$ cat src/rtl/wisard_serial_deser.sv
// wisard_serial_deser: serial lane deserializer that turns beats into framed per-RAM address words
module wisard_serial_deser #(
    parameter int ADDRESS_WIDTH = 16,
    parameter int INDEX_WIDTH   = 8,
    parameter int N_RAMS        = 64,
    parameter int LANES         = 1,
    parameter int QUALIFIED     = 0,
    parameter int MSB_FIRST     = 0
) (
    input  logic                     clk,
    input  logic                     rst_n,
    input  logic                     sink_sop,
    input  logic                     sink_valid,
    input  logic                     sink_eop,
    input  logic [LANES-1:0]         sink_data,
    output logic                     source_sop,
    output logic                     source_valid,
    output logic                     source_eop,
    output logic [ADDRESS_WIDTH-1:0] source_addr,
    output logic [INDEX_WIDTH-1:0]   source_index,
    output logic                     frame_err,
    output logic                     busy
);
    localparam int BEATS = ADDRESS_WIDTH / LANES;
    localparam int BW = BEATS > 1 ? $clog2(BEATS) : 1;
    localparam logic [BW-1:0] LAST_BEAT = BW'(BEATS - 1);
    localparam logic [INDEX_WIDTH-1:0] LAST_WORD = INDEX_WIDTH'(N_RAMS - 1);

    typedef enum logic [1:0] {IDLE, SHIFT, NEXT, EOP_WAIT} state_t;

    state_t                   state;
    logic [BW-1:0]            beat, beat_sel, slot;
    logic [INDEX_WIDTH-1:0]   word, word_sel;
    logic [ADDRESS_WIDTH-1:0] acc, asm_addr;
    logic                     start, bad_eop, take, err;

    always_comb begin
        start    = sink_valid & sink_sop;
        bad_eop  = sink_eop & (state != EOP_WAIT);
        take     = start | (!bad_eop & ((state == SHIFT & (sink_valid == (QUALIFIED != 0)))
                                      | (state == NEXT & sink_valid)));
        err      = start ? (state != IDLE) | sink_eop
                         : bad_eop | (state == IDLE & sink_valid)
                           | (state == SHIFT & QUALIFIED == 0 & sink_valid)
                           | (state == EOP_WAIT & !sink_eop);
        beat_sel = start ? '0 : beat;
        word_sel = start ? '0 : word;
        slot     = MSB_FIRST != 0 ? LAST_BEAT - beat_sel : beat_sel;
        asm_addr = acc;
        asm_addr[slot*LANES +: LANES] = sink_data;
    end

    always_ff @(posedge clk) begin
        if (!rst_n) begin
            state        <= IDLE;
            beat         <= '0;
            word         <= '0;
            acc          <= '0;
            source_sop   <= 1'b0;
            source_valid <= 1'b0;
            source_eop   <= 1'b0;
            source_addr  <= '0;
            source_index <= '0;
            frame_err    <= 1'b0;
            busy         <= 1'b0;
        end else begin
            source_sop   <= 1'b0;
            source_valid <= 1'b0;
            source_eop   <= 1'b0;
            source_addr  <= '0;
            source_index <= '0;
            frame_err    <= err;
            if (take) begin
                acc  <= asm_addr;
                busy <= 1'b1;
                word <= word_sel;
                if (beat_sel == LAST_BEAT) begin
                    source_valid <= 1'b1;
                    source_addr  <= asm_addr;
                    source_index <= word_sel;
                    source_sop   <= word_sel == '0;
                    source_eop   <= word_sel == LAST_WORD;
                    beat         <= '0;
                    state        <= word_sel == LAST_WORD ? EOP_WAIT : NEXT;
                    if (word_sel != LAST_WORD)
                        word <= word_sel + 1'b1;
                end else begin
                    beat  <= beat_sel + 1'b1;
                    state <= SHIFT;
                end
            end else if (err || state == EOP_WAIT) begin
                state <= IDLE;
                beat  <= '0;
                word  <= '0;
                busy  <= 1'b0;
            end
        end
    end
endmodule
$ cat config.mk
export PLATFORM = ihp-sg13g2
export DESIGN_NAME = wisard_serial_deser
export DESIGN_NICKNAME = d
export VERILOG_FILES = /design/src/rtl/wisard_serial_deser.sv
export SDC_FILE = /design/constraint.sdc
export NUM_CORES = 1
export LEC_CHECK = 0
export BUFFER_PORTS_ARGS = -buffer_cell sg13g2_buf_2
export CORE_ASPECT_RATIO = 1.25
export CORE_MARGIN = 20
export CORE_UTILIZATION = 50
export DETAILED_ROUTE_END_ITERATION = 10
export PLACE_DENSITY = 0.72
export SYNTH_ARGS = -nofsm -noshare
export SYNTH_HDL_FRONTEND = slang
export SYNTH_SLANG_ARGS = --single-unit
$ cat constraint.sdc
create_clock -name clk -period 1.7 [get_ports clk]
set_input_delay 0.51 -clock clk [delete_from_list [all_inputs] [get_ports clk]]
set_output_delay 0.51 -clock clk [all_outputs]
set_load 0.02 [all_outputs]
==> flow_results.xml, run 1 <==
<?xml version="1.0" encoding="UTF-8"?>
<metrics>
  <group name="run_status">
    <metric name="outcome" unit="">finished with violations</metric>
    <metric name="failing_checks" unit="">max-fanout violations</metric>
  </group>
  <group name="timing">
    <metric name="hold_violations" unit="">0</metric>
    <metric name="totalNegativeSetupSlack" unit="ns">0</metric>
    <metric name="worstMarginPinSlew" unit="ns">0.317</metric>
    <metric name="rsz_0062_raised_after_global_routing" unit="">false</metric>
    <metric name="finalClockSkew" unit="ns">0.00268</metric>
    <metric name="postLayoutSetupSlackWorst" unit="ns">0.284</metric>
    <metric name="fanout_violations" unit="">1</metric>
    <metric name="fmax" unit="MHz">706</metric>
    <metric name="report.final.slew_viol_count" unit="">0</metric>
    <metric name="slew-limit-headroom" unit="%">87.4</metric>
    <metric name="setup_viol" unit="">0</metric>
    <metric name="finalWorstPathRequiredPeriod" unit="ns">1.42</metric>
    <metric name="final_clock_period_utilization_by_the_worst_path" unit="%">83.3</metric>
  </group>
  <group name="setup_path">
    <metric name="critPathCaptureType" unit="">flip-flop</metric>
    <metric name="worstPathCellList" unit="">buf_2, buf_1, and2_1, a221oi_1, buf_2, buf_1, or3_1, nand3_1, o21ai_1</metric>
    <metric name="critPathMaxStageDelay" unit="ns">0.18</metric>
    <metric name="critical_path.top_delay_family" unit="">buffers and inverters</metric>
    <metric name="worst-endpoint-required" unit="ns">1.89</metric>
    <metric name="cp-start-kind" unit="">input port</metric>
    <metric name="worst-path-buf-inv" unit="">4</metric>
    <metric name="cp_max_fo" unit="">8</metric>
    <metric name="worst_ep_arrival_time" unit="ns">1.61</metric>
    <metric name="critPathKind" unit="">in -&gt; reg</metric>
    <metric name="crit_path_top_delay_cell" unit="">sg13g2_buf_2</metric>
  </group>
  <group name="placed_design">
    <metric name="detailedPlacementHpwl" unit="µm">6900</metric>
    <metric name="placement.cell_area" unit="µm²">6070</metric>
    <metric name="pre_cts_ws" unit="ns">-0.0441</metric>
    <metric name="gp_congestion" unit="">0.481</metric>
    <metric name="numPortBuffers" unit="">34</metric>
  </group>
  <group name="synthesis">
    <metric name="number_of_flip_flops_and_latches_in_the_synthesized_netlist" unit="">58</metric>
    <metric name="post_synth.cell_area_avg" unit="µm²">17.8</metric>
    <metric name="synth.top_cell.area_share" unit="%">53.3</metric>
    <metric name="post_synthesis_instance_total" unit="">299</metric>
    <metric name="synth-warning-count" unit="">1</metric>
    <metric name="cell_types_with_the_largest_area_share_after_synthesis" unit="">sg13g2_dfrbpq_1, sg13g2_mux2_1, sg13g2_and2_1</metric>
    <metric name="post_synth_num_cell_types" unit="">31</metric>
    <metric name="synth.largest_area_cell" unit="">sg13g2_dfrbpq_1</metric>
    <metric name="ys_seq_area_share" unit="%">53.3</metric>
    <metric name="synth.cell_area" unit="µm²">5330</metric>
  </group>
  <group name="routing">
    <metric name="routed_via_count" unit="">2250</metric>
    <metric name="drt_iter0_drc" unit="">121</metric>
    <metric name="top_signal_layer_used" unit="">Metal4</metric>
    <metric name="routedWlPerCell" unit="µm">21.1</metric>
    <metric name="vias_per_cell" unit="">5.29</metric>
    <metric name="postRouteAntennaNets" unit="">0</metric>
    <metric name="wirelength_metal2" unit="µm">5510</metric>
    <metric name="finalWirelength" unit="µm">8950</metric>
    <metric name="metal4_wire_length" unit="µm">206</metric>
    <metric name="detail_route.first_pass.iterations" unit="">4</metric>
    <metric name="wire_length_on_metal3" unit="µm">3230</metric>
    <metric name="drc_errors" unit="">0</metric>
  </group>
  <group name="global_routing">
    <metric name="overflow" unit="">0</metric>
    <metric name="grt_pass1_vias" unit="">2276</metric>
    <metric name="grt_max_degree" unit="">17</metric>
    <metric name="grt_antenna_before_repair" unit="">0</metric>
    <metric name="grt_first_pass_wirelength" unit="µm">14200</metric>
    <metric name="global_route.usage.total" unit="%">6.26</metric>
  </group>
  <group name="run">
    <metric name="number_of_maximum_capacitance_violations" unit="">0</metric>
  </group>
  <group name="die">
    <metric name="die_w" unit="µm">132</metric>
    <metric name="ioPinCount" unit="">35</metric>
    <metric name="tap-cell-count" unit="">0</metric>
    <metric name="rows" unit="">29</metric>
    <metric name="design.core.area" unit="µm²">10100</metric>
    <metric name="die_y" unit="µm">155</metric>
    <metric name="die-area" unit="µm²">20600</metric>
    <metric name="initial_utilization" unit="%">52.8</metric>
  </group>
  <group name="clocking">
    <metric name="worst_setup_hold_path_clk_slew" unit="ns">0.03</metric>
    <metric name="cts.repair.resized" unit="">0</metric>
    <metric name="cts_hold_buf" unit="">0</metric>
    <metric name="cts-root-to-sink-buffers" unit="">2</metric>
    <metric name="tritoncts" unit="">done</metric>
    <metric name="number_of_clock_sinks" unit="">58</metric>
    <metric name="post-cts-setup-buffers" unit="">0</metric>
    <metric name="cts_buffers" unit="">17</metric>
    <metric name="ctsRootBufferMaster" unit="">sg13g2_buf_4</metric>
    <metric name="ctsHtreeMaxLevel" unit="">4</metric>
    <metric name="clkLatencyLatePin" unit="ns">0.33</metric>
  </group>
  <group name="cells_and_area">
    <metric name="final_net_count" unit="">427</metric>
    <metric name="layout.cells.most_common_list" unit="">sg13g2_dfrbpq_1, sg13g2_tiehi, sg13g2_buf_2</metric>
    <metric name="area_growth" unit="%">21.7</metric>
    <metric name="design_area" unit="µm²">6490</metric>
    <metric name="final.fill_count" unit="">538</metric>
    <metric name="seqCellArea" unit="µm²">2840</metric>
    <metric name="drive_gt1_share" unit="%">14.8</metric>
    <metric name="area_occupied_by_multi_input_gates" unit="µm²">2240</metric>
    <metric name="antenna_cells_inserted" unit="">0</metric>
  </group>
  <group name="pwr">
    <metric name="power.share.sequential" unit="%">60.8</metric>
    <metric name="power.combinational.fraction" unit="%">3.1</metric>
    <metric name="totalPowerFinal" unit="µW">3060</metric>
    <metric name="p_sw_share" unit="%">15.0</metric>
    <metric name="power_frac_clock" unit="%">36.1</metric>
    <metric name="max-vdd-ir-drop" unit="µV">2350</metric>
    <metric name="static-leakage-power" unit="µW">0.254</metric>
    <metric name="p_per_area" unit="nW/µm²">471</metric>
    <metric name="internal_power" unit="µW">2600</metric>
    <metric name="net-switching-power" unit="µW">458</metric>
  </group>
  <group name="worst_hold_path">
    <metric name="class_of_the_most_critical_hold_timing_path" unit="">reg -&gt; reg</metric>
  </group>
</metrics>
[worst paths after layout]
path,startpoint,endpoint,slack (ns),cells after the start
worst min-delay path,acc[6],acc[6],0.29,2
worst max register to register,state[0],acc[14],0.35,7
worst min register to register,acc[6],acc[6],0.29,2
worst max-delay path,sink_valid,acc[14],0.28,9
[per-layer routing]
layer	up-vias	GRT usage, %
Metal3	37	8.26
Metal5	-	0
Metal1	1260	-
Metal2	953	18.1
Metal4	0	0
[per-stage QoR]
step	instances	utilization, %	hold slack [ns]
2_1_floorplan	356	-	0.257
3_3_place_gp	402	60.0	0.276
3_5_place_dp	402	60.0	0.281
4_1_cts	425	64.2	0.292
5_1_grt	425	64.2	0.317
6_report	425	64.2	0.291
[synthesized netlist by cell type]
| master | instances |
|---|---|
| sg13g2_a21o_1 | 4 |
| sg13g2_a21oi_1 | 15 |
| sg13g2_a221oi_1 | 1 |
| sg13g2_a22oi_1 | 4 |
| sg13g2_and2_1 | 35 |
| sg13g2_and2_2 | 2 |
| sg13g2_and4_1 | 1 |
| sg13g2_buf_1 | 9 |
| sg13g2_buf_2 | 4 |
| sg13g2_buf_4 | 1 |
| sg13g2_buf_8 | 4 |
| sg13g2_dfrbpq_1 | 58 |
| sg13g2_inv_1 | 7 |
| sg13g2_mux2_1 | 25 |
| sg13g2_nand2_1 | 25 |
| sg13g2_nand2_2 | 1 |
| sg13g2_nand2b_1 | 8 |
| sg13g2_nand3_1 | 8 |
| sg13g2_nand3b_1 | 4 |
| sg13g2_nand4_1 | 7 |
| sg13g2_nor2_1 | 22 |
| sg13g2_nor2_2 | 1 |
| sg13g2_nor2b_1 | 7 |
| sg13g2_nor3_1 | 11 |
| sg13g2_nor3_2 | 4 |
| sg13g2_nor4_1 | 2 |
| sg13g2_nor4_2 | 2 |
| sg13g2_o21ai_1 | 18 |
| sg13g2_or2_1 | 3 |
| sg13g2_or3_1 | 5 |
| sg13g2_tiehi | 1 |
[area by class of cell]
type / count / area share, %
flip-flops and latches: 58 / 43.8
inverters: 7 / 0.587
tie cells: 58 / 6.49
clock buffers: 17 / 6.04
multi-input cells: 215 / 34.4
clock inverters: 6 / 0.503
repair buffers: 64 / 8.16
[logic make-up after synthesis]
| group | Yosys count | share of synthesized area, % |
|---|---|---|
| and+or+nand+nor | 148 | 25.8 |
| buffers and inverters | 25 | 4.66 |
| AOI/OAI and AO/OA | 42 | 7.65 |
| DFF | 58 | 53.3 |
| muxes | 25 | 8.51 |
| other | 1 | 0.136 |
[worst min-delay path, delay by kind of cell (launching register included)]
kind            cells  cell delay (ns)
flops               1             0.17
compound gates      1             0.04
simple gates        1             0.04
[power by group through the flow]
stage                     Clock (µW)  Combinational [µW]  Sequential (µW)
after detailed placement           0                92.3             1880
after global routing            1190                 106             1860
after floorplan                    0                69.4             1880
after global placement             0                90.5             1880
after CTS                       1130                92.7             1860
final                           1100                95.1             1860
[sequential cells by signal, indices dropped and copies added, names as in the netlist]
name,count
acc,15
beat,4
source_sop,1
word,8
busy,1
frame_err,1
state,2
source_eop,1
source_addr,16
source_valid,1
source_index,8
Power figures use the tool's default switching activity.
==> run 2: changes to the inputs <==
==> constraint.sdc (replaced) <==
create_clock -name clk -period 1.4 [get_ports clk]
set_input_delay 0.42 -clock clk [delete_from_list [all_inputs] [get_ports clk]]
set_output_delay 0.42 -clock clk [all_outputs]
set_load 0.02 [all_outputs]
==> run 2 against run 1 <==
The flow still finishes with violations (max-fanout violations). Via count is 2.1% higher. Cell count is 4.0% higher. Power is 22% higher. Non-clock buffer count is 17 higher. Sequential power is 22% higher. Critical path depth is 4 lower. Utilization is 2.4 points higher. Global-route usage is 0.33 points higher. Count of clock-buffer cells in the layout stayed put. Sequential share of layout area is 1.6 points lower. Hold slack worse by 0.0030 ns. Routed wire length is 1.6% higher. Critical endpoint is now word[6].
==> flow_results.xml, run 2 (synthesis gave the netlist of run 1 again) <==
<?xml version="1.0" encoding="UTF-8"?>
<metrics>
  <group name="timing">
    <metric name="finalWorstPathRequiredPeriod" unit="ns">1.22</metric>
    <metric name="fmax" unit="MHz">818</metric>
    <metric name="hold_violations" unit="">0</metric>
    <metric name="rsz_0062_raised_after_global_routing" unit="">false</metric>
    <metric name="setup_viol" unit="">0</metric>
    <metric name="totalNegativeSetupSlack" unit="ns">0</metric>
    <metric name="report.final.slew_viol_count" unit="">0</metric>
    <metric name="final_clock_period_utilization_by_the_worst_path" unit="%">87.3</metric>
    <metric name="fanout_violations" unit="">1</metric>
    <metric name="slew-limit-headroom" unit="%">90.3</metric>
    <metric name="worstMarginPinSlew" unit="ns">0.243</metric>
    <metric name="finalClockSkew" unit="ns">0.00350</metric>
  </group>
  <group name="placed_design">
    <metric name="detailedPlacementHpwl" unit="µm">7080</metric>
    <metric name="gp_congestion" unit="">0.481</metric>
    <metric name="numPortBuffers" unit="">34</metric>
    <metric name="placement.cell_area" unit="µm²">6310</metric>
    <metric name="place.detailed.instances" unit="">419</metric>
  </group>
  <group name="setup_path">
    <metric name="worst_r2r_path_depth" unit="">5</metric>
    <metric name="r2r_start" unit="">word[2]</metric>
    <metric name="cp-start-kind" unit="">flip-flop</metric>
    <metric name="worst_ep_arrival_time" unit="ns">1.42</metric>
    <metric name="critical_path.top_delay_family" unit="">simple AND/OR/NAND/NOR gates</metric>
    <metric name="critPathKind" unit="">reg -&gt; reg</metric>
    <metric name="crit_cells" unit="">5</metric>
    <metric name="ff2ff_setup_slack" unit="ns">0.18</metric>
    <metric name="rr_endpoint" unit="">word[6]</metric>
    <metric name="timing.critical_path.from" unit="">word[2]</metric>
    <metric name="cp-endpoint" unit="">word[6]</metric>
    <metric name="crit_path_top_delay_cell" unit="">sg13g2_nand4_1</metric>
    <metric name="worst-path-buf-inv" unit="">0</metric>
    <metric name="critPathMaxStageDelay" unit="ns">0.27</metric>
    <metric name="critPathCaptureType" unit="">flip-flop</metric>
    <metric name="worstPathCellList" unit="">nand4_1, nor3_1, and2_1, nand4_1, o21ai_1</metric>
    <metric name="worst-endpoint-required" unit="ns">1.60</metric>
    <metric name="cp_max_fo" unit="">7</metric>
    <metric name="crit_top_cell" unit="">sg13g2_nand4_1</metric>
  </group>
  <group name="die">
    <metric name="rows" unit="">29</metric>
    <metric name="design.core.area" unit="µm²">10100</metric>
    <metric name="die_w" unit="µm">132</metric>
    <metric name="die_y" unit="µm">155</metric>
    <metric name="die-area" unit="µm²">20600</metric>
    <metric name="ioPinCount" unit="">35</metric>
    <metric name="tap-cell-count" unit="">0</metric>
    <metric name="initial_utilization" unit="%">52.8</metric>
  </group>
  <group name="run_status">
    <metric name="outcome" unit="">finished with violations</metric>
    <metric name="failing_checks" unit="">max-fanout violations</metric>
  </group>
  <group name="pwr">
    <metric name="static-leakage-power" unit="µW">0.242</metric>
    <metric name="totalPowerFinal" unit="µW">3740</metric>
    <metric name="p_per_area" unit="nW/µm²">555</metric>
    <metric name="max-vdd-ir-drop" unit="µV">3410</metric>
  </group>
  <group name="routing">
    <metric name="drt_iter0_drc" unit="">152</metric>
    <metric name="routedWlPerCell" unit="µm">20.6</metric>
    <metric name="wire_length_on_metal3" unit="µm">3470</metric>
    <metric name="finalWirelength" unit="µm">9090</metric>
    <metric name="wirelength_metal2" unit="µm">5550</metric>
    <metric name="routed_via_count" unit="">2298</metric>
    <metric name="postRouteAntennaNets" unit="">0</metric>
    <metric name="vias_per_cell" unit="">5.20</metric>
    <metric name="detail_route.first_pass.iterations" unit="">4</metric>
    <metric name="drc_errors" unit="">0</metric>
    <metric name="metal4_wire_length" unit="µm">75</metric>
  </group>
  <group name="cells_and_area">
    <metric name="reg_top3" unit="">source_addr: 16 flops, acc: 15 flops</metric>
    <metric name="layout.cells.most_common_list" unit="">sg13g2_dfrbpq_1, sg13g2_tiehi, sg13g2_buf_2</metric>
    <metric name="drive_gt1_share" unit="%">17.0</metric>
    <metric name="layout.cells.non_filler" unit="">442</metric>
    <metric name="design_area" unit="µm²">6740</metric>
    <metric name="antenna_cells_inserted" unit="">0</metric>
    <metric name="largest_register_ff_count" unit="">16</metric>
    <metric name="top_register" unit="">source_addr</metric>
    <metric name="final_net_count" unit="">444</metric>
    <metric name="area_growth" unit="%">26.3</metric>
  </group>
  <group name="global_routing">
    <metric name="grt_antenna_before_repair" unit="">0</metric>
    <metric name="global_route.usage.total" unit="%">6.60</metric>
    <metric name="grt_max_degree" unit="">17</metric>
    <metric name="grt_first_pass_wirelength" unit="µm">15000</metric>
    <metric name="overflow" unit="">0</metric>
    <metric name="grt_pass1_vias" unit="">2410</metric>
  </group>
  <group name="clocking">
    <metric name="ctsHtreeMaxLevel" unit="">4</metric>
    <metric name="worst_setup_hold_path_clk_slew" unit="ns">0.03</metric>
    <metric name="cts.repair.resized" unit="">0</metric>
    <metric name="post-cts-setup-buffers" unit="">0</metric>
    <metric name="clkLatencyLatePin" unit="ns">0.33</metric>
    <metric name="tritoncts" unit="">done</metric>
    <metric name="cts-root-to-sink-buffers" unit="">2</metric>
    <metric name="number_of_clock_sinks" unit="">58</metric>
    <metric name="cts_buffers" unit="">17</metric>
    <metric name="cts_hold_buf" unit="">0</metric>
    <metric name="ctsRootBufferMaster" unit="">sg13g2_buf_4</metric>
  </group>
  <group name="worst_hold_path">
    <metric name="hold_start" unit="">acc[7]</metric>
    <metric name="class_of_the_most_critical_hold_timing_path" unit="">reg -&gt; reg</metric>
  </group>
  <group name="run">
    <metric name="number_of_maximum_capacitance_violations" unit="">0</metric>
  </group>
</metrics>
run 2: worst min path at each step:
stage	endpoint	cells after the start
finish	source_addr[7]	2
floorplan	source_addr[7]	2
global placement	acc[10]	2
detailed placement	source_addr[7]	2
CTS	source_addr[7]	2
global route	source_addr[7]	2
run 2: where the power goes:
group          switching, µW  internal, µW
Combinational           82.1          43.5
Sequential              5.92          2250
Clock                    485           872
Total                    573          3170
run 2: area by class of cell:
cell class | count | area [µm²]
multi-input cells | 215 | 2240
inverters | 7 | 38.1
clock inverters | 6 | 32.7
tie cells | 58 | 421
repair buffers | 81 | 777
flip-flops and latches | 58 | 2840
fillers | 528 | 3370
clock buffers | 17 | 392
run 2: through the flow:
| step | setup slack, ns | utilization, % | hold WS (ns) |
|---|---|---|---|
| after floorplan | 0.104 | - | 0.257 |
| after global placement | -0.00917 | 62.5 | 0.276 |
| after global routing | 0.110 | 66.7 | 0.300 |
| final | 0.177 | 66.7 | 0.288 |
| after CTS | 0.177 | 66.7 | 0.292 |
| after detailed placement | -0.0133 | 62.5 | 0.281 |
run 2: worst min-delay path, stage by stage, from the launching register on:
cell and delay (ns):
sg13g2_dfrbpq_1 0.17, sg13g2_nand2_1 0.04, sg13g2_nor3_1 0.04
run 2: layer usage:
metal	vias to the layer above	GRT usage (%)	part of all wire, %
Metal4	0	0	0.83
Metal5	-	0	0
Metal1	1300	-	-
Metal3	20	9.07	38
Metal2	978	18.6	61
==> run 3: changes to the inputs <==
--- a/config.mk
+++ b/config.mk
@@ -11,6 +11,7 @@
 export CORE_UTILIZATION = 50
 export DETAILED_ROUTE_END_ITERATION = 10
 export PLACE_DENSITY = 0.72
+export RECOVER_POWER = 100
 export SYNTH_ARGS = -nofsm -noshare
 export SYNTH_HDL_FRONTEND = slang
 export SYNTH_SLANG_ARGS = --single-unit
==> run 3 against run 2 <==
The flow still finishes with violations (max-fanout violations). Fmax shrank 2.6%. Via count up 0.61%. Setup slack got worse by 0.032 ns. Hold slack barely moved. Die area unchanged. Sequential cell count stayed put. Combinational power about the same. Cell area is 2.0% lower. Highest routed layer unchanged. Power about the same.
==> flow_results.xml, run 3 (synthesis gave the netlist of run 1 again) <==
<?xml version="1.0" encoding="UTF-8"?>
<metrics>
  <group name="global_routing">
    <metric name="overflow" unit="">0</metric>
    <metric name="global_route.usage.total" unit="%">6.60</metric>
    <metric name="grt_antenna_before_repair" unit="">0</metric>
    <metric name="grt_first_pass_wirelength" unit="µm">15000</metric>
    <metric name="grt_max_degree" unit="">17</metric>
    <metric name="grt_pass1_vias" unit="">2410</metric>
  </group>
  <group name="cells_and_area">
    <metric name="area_growth" unit="%">23.9</metric>
    <metric name="largest_register_ff_count" unit="">16</metric>
    <metric name="most_common_library_cell_in_the_layout_ignoring_fill_and_taps" unit="">sg13g2_buf_1</metric>
    <metric name="drive_gt1_share" unit="%">8.37</metric>
    <metric name="top_register" unit="">source_addr</metric>
    <metric name="final_net_count" unit="">444</metric>
    <metric name="antenna_cells_inserted" unit="">0</metric>
    <metric name="layout.cells.most_common_list" unit="">sg13g2_buf_1, sg13g2_dfrbpq_1, sg13g2_tiehi</metric>
    <metric name="reg_top3" unit="">source_addr: 16 flops, acc: 15 flops</metric>
  </group>
  <group name="timing">
    <metric name="rsz_0062_raised_after_global_routing" unit="">false</metric>
    <metric name="slew-limit-headroom" unit="%">85.6</metric>
    <metric name="hold_violations" unit="">0</metric>
    <metric name="finalWorstPathRequiredPeriod" unit="ns">1.25</metric>
    <metric name="fin_worst_hold_slack" unit="ns">0.288</metric>
    <metric name="fmax" unit="MHz">797</metric>
    <metric name="final_clock_period_utilization_by_the_worst_path" unit="%">89.6</metric>
    <metric name="finalClockSkew" unit="ns">0.00357</metric>
    <metric name="totalNegativeSetupSlack" unit="ns">0</metric>
    <metric name="postLayoutSetupSlackWorst" unit="ns">0.145</metric>
    <metric name="worstMarginPinSlew" unit="ns">0.362</metric>
    <metric name="setup_viol" unit="">0</metric>
    <metric name="fanout_violations" unit="">1</metric>
    <metric name="report.final.slew_viol_count" unit="">0</metric>
  </group>
  <group name="worst_hold_path">
    <metric name="hold_start" unit="">acc[7]</metric>
    <metric name="class_of_the_most_critical_hold_timing_path" unit="">reg -&gt; reg</metric>
  </group>
  <group name="die">
    <metric name="design.core.area" unit="µm²">10100</metric>
    <metric name="rows" unit="">29</metric>
    <metric name="die-area" unit="µm²">20600</metric>
    <metric name="tap-cell-count" unit="">0</metric>
    <metric name="initial_utilization" unit="%">52.8</metric>
    <metric name="ioPinCount" unit="">35</metric>
    <metric name="die_y" unit="µm">155</metric>
    <metric name="die_w" unit="µm">132</metric>
  </group>
  <group name="routing">
    <metric name="drt_iter0_drc" unit="">143</metric>
    <metric name="postRouteAntennaNets" unit="">0</metric>
    <metric name="wirelength_metal2" unit="µm">5500</metric>
    <metric name="routed_via_count" unit="">2312</metric>
    <metric name="wire_length_on_metal3" unit="µm">3430</metric>
    <metric name="finalWirelength" unit="µm">9070</metric>
    <metric name="vias_per_cell" unit="">5.23</metric>
    <metric name="detail_route.first_pass.iterations" unit="">4</metric>
    <metric name="drc_errors" unit="">0</metric>
    <metric name="metal4_wire_length" unit="µm">137</metric>
    <metric name="routedWlPerCell" unit="µm">20.5</metric>
  </group>
  <group name="setup_path">
    <metric name="worst-endpoint-required" unit="ns">1.61</metric>
    <metric name="crit_path_top_delay_cell" unit="">sg13g2_nor4_1</metric>
    <metric name="worst-path-buf-inv" unit="">0</metric>
    <metric name="timing.critical_path.from" unit="">word[2]</metric>
    <metric name="r2r_start" unit="">word[2]</metric>
    <metric name="worstPathCellList" unit="">nand4_1, nor4_1, nand4_1, a21oi_1, nor2_1</metric>
    <metric name="worst_ep_arrival_time" unit="ns">1.47</metric>
    <metric name="crit_top_cell" unit="">sg13g2_nand4_1</metric>
    <metric name="cp-start-kind" unit="">flip-flop</metric>
    <metric name="critPathMaxStageDelay" unit="ns">0.34</metric>
    <metric name="critPathKind" unit="">reg -&gt; reg</metric>
    <metric name="critical_path.top_delay_family" unit="">simple AND/OR/NAND/NOR gates</metric>
    <metric name="critPathCaptureType" unit="">flip-flop</metric>
    <metric name="cp_max_fo" unit="">7</metric>
  </group>
  <group name="pwr">
    <metric name="max-vdd-ir-drop" unit="µV">3240</metric>
    <metric name="static-leakage-power" unit="µW">0.243</metric>
    <metric name="p_per_area" unit="nW/µm²">566</metric>
    <metric name="totalPowerFinal" unit="µW">3740</metric>
  </group>
  <group name="clocking">
    <metric name="cts-root-to-sink-buffers" unit="">2</metric>
    <metric name="number_of_clock_sinks" unit="">58</metric>
    <metric name="cts_hold_buf" unit="">0</metric>
    <metric name="cts.repair.resized" unit="">0</metric>
    <metric name="post-cts-setup-buffers" unit="">0</metric>
    <metric name="clkLatencyLatePin" unit="ns">0.33</metric>
    <metric name="ctsHtreeMaxLevel" unit="">4</metric>
    <metric name="worst_setup_hold_path_clk_slew" unit="ns">0.03</metric>
    <metric name="cts_buffers" unit="">17</metric>
    <metric name="ctsRootBufferMaster" unit="">sg13g2_buf_4</metric>
    <metric name="tritoncts" unit="">done</metric>
  </group>
  <group name="run_status">
    <metric name="failing_checks" unit="">max-fanout violations</metric>
    <metric name="outcome" unit="">finished with violations</metric>
  </group>
  <group name="placed_design">
    <metric name="gp_congestion" unit="">0.481</metric>
    <metric name="pre_cts_ws" unit="ns">-0.0133</metric>
    <metric name="detailedPlacementHpwl" unit="µm">7080</metric>
    <metric name="numPortBuffers" unit="">34</metric>
  </group>
  <group name="run">
    <metric name="number_of_maximum_capacitance_violations" unit="">0</metric>
  </group>
</metrics>
-- run 3: cell types whose count changed in the layout (fill, tap and decap cells not counted) --
cell           before  now
sg13g2_nor2_1      22   23
sg13g2_buf_1       33   67
sg13g2_and2_2       2    1
sg13g2_nor2_2       1    0
sg13g2_nor4_2       2    0
sg13g2_buf_8       23   20
sg13g2_nor4_1       2    4
sg13g2_and2_1      35   36
sg13g2_buf_2       41   10
-- run 3: power breakdown --
part	internal (µW)	total, µW	switching [µW]
Combinational	42.5	124	81.6
Clock	872	1360	485
Sequential	2250	2260	5.83
-- run 3: final cells by class --
type / instances / area [µm²]
sequential: 58 / 2840
timing repair buffer: 81 / 671
inverter: 7 / 38.1
multi-input combinational: 215 / 2210
clock inverter: 6 / 32.7
fill: 551 / 3500
clock buffer: 17 / 392
tie: 58 / 421
-- run 3: per-layer routing --
layer / part of all wire, % / vias up / track usage, %
Metal5: 0 / - / 0
Metal2: 61 / 977 / 18.6
Metal1: - / 1299 / -
Metal3: 38 / 36 / 9.07
Metal4: 1.5 / 0 / 0
-- run 3: worst reg2reg max path: cells and delay by family (launching register included) --
family	cells	stage delay [ns]
flops	1	0.26
compound gates	1	0.11
simple gates	4	0.78
-- run 3: path summary, 6_finish.rpt --
path / slack (ns) / end / cells past startpoint
min reg2reg: 0.29 / source_addr[7] / 2
max reg2reg: 0.15 / word[4] / 5
min: 0.29 / source_addr[7] / 2
max: 0.15 / word[4] / 5
-- run 3: per-stage QoR --
step / instances / area [µm²] / utilization, %
after floorplan: 356 / 5750 / -
after global placement: 419 / 6310 / 62.5
after detailed placement: 419 / 6310 / 62.5
after CTS: 442 / 6740 / 66.7
after global routing: 442 / 6600 / 65.4
final: 442 / 6600 / 65.4
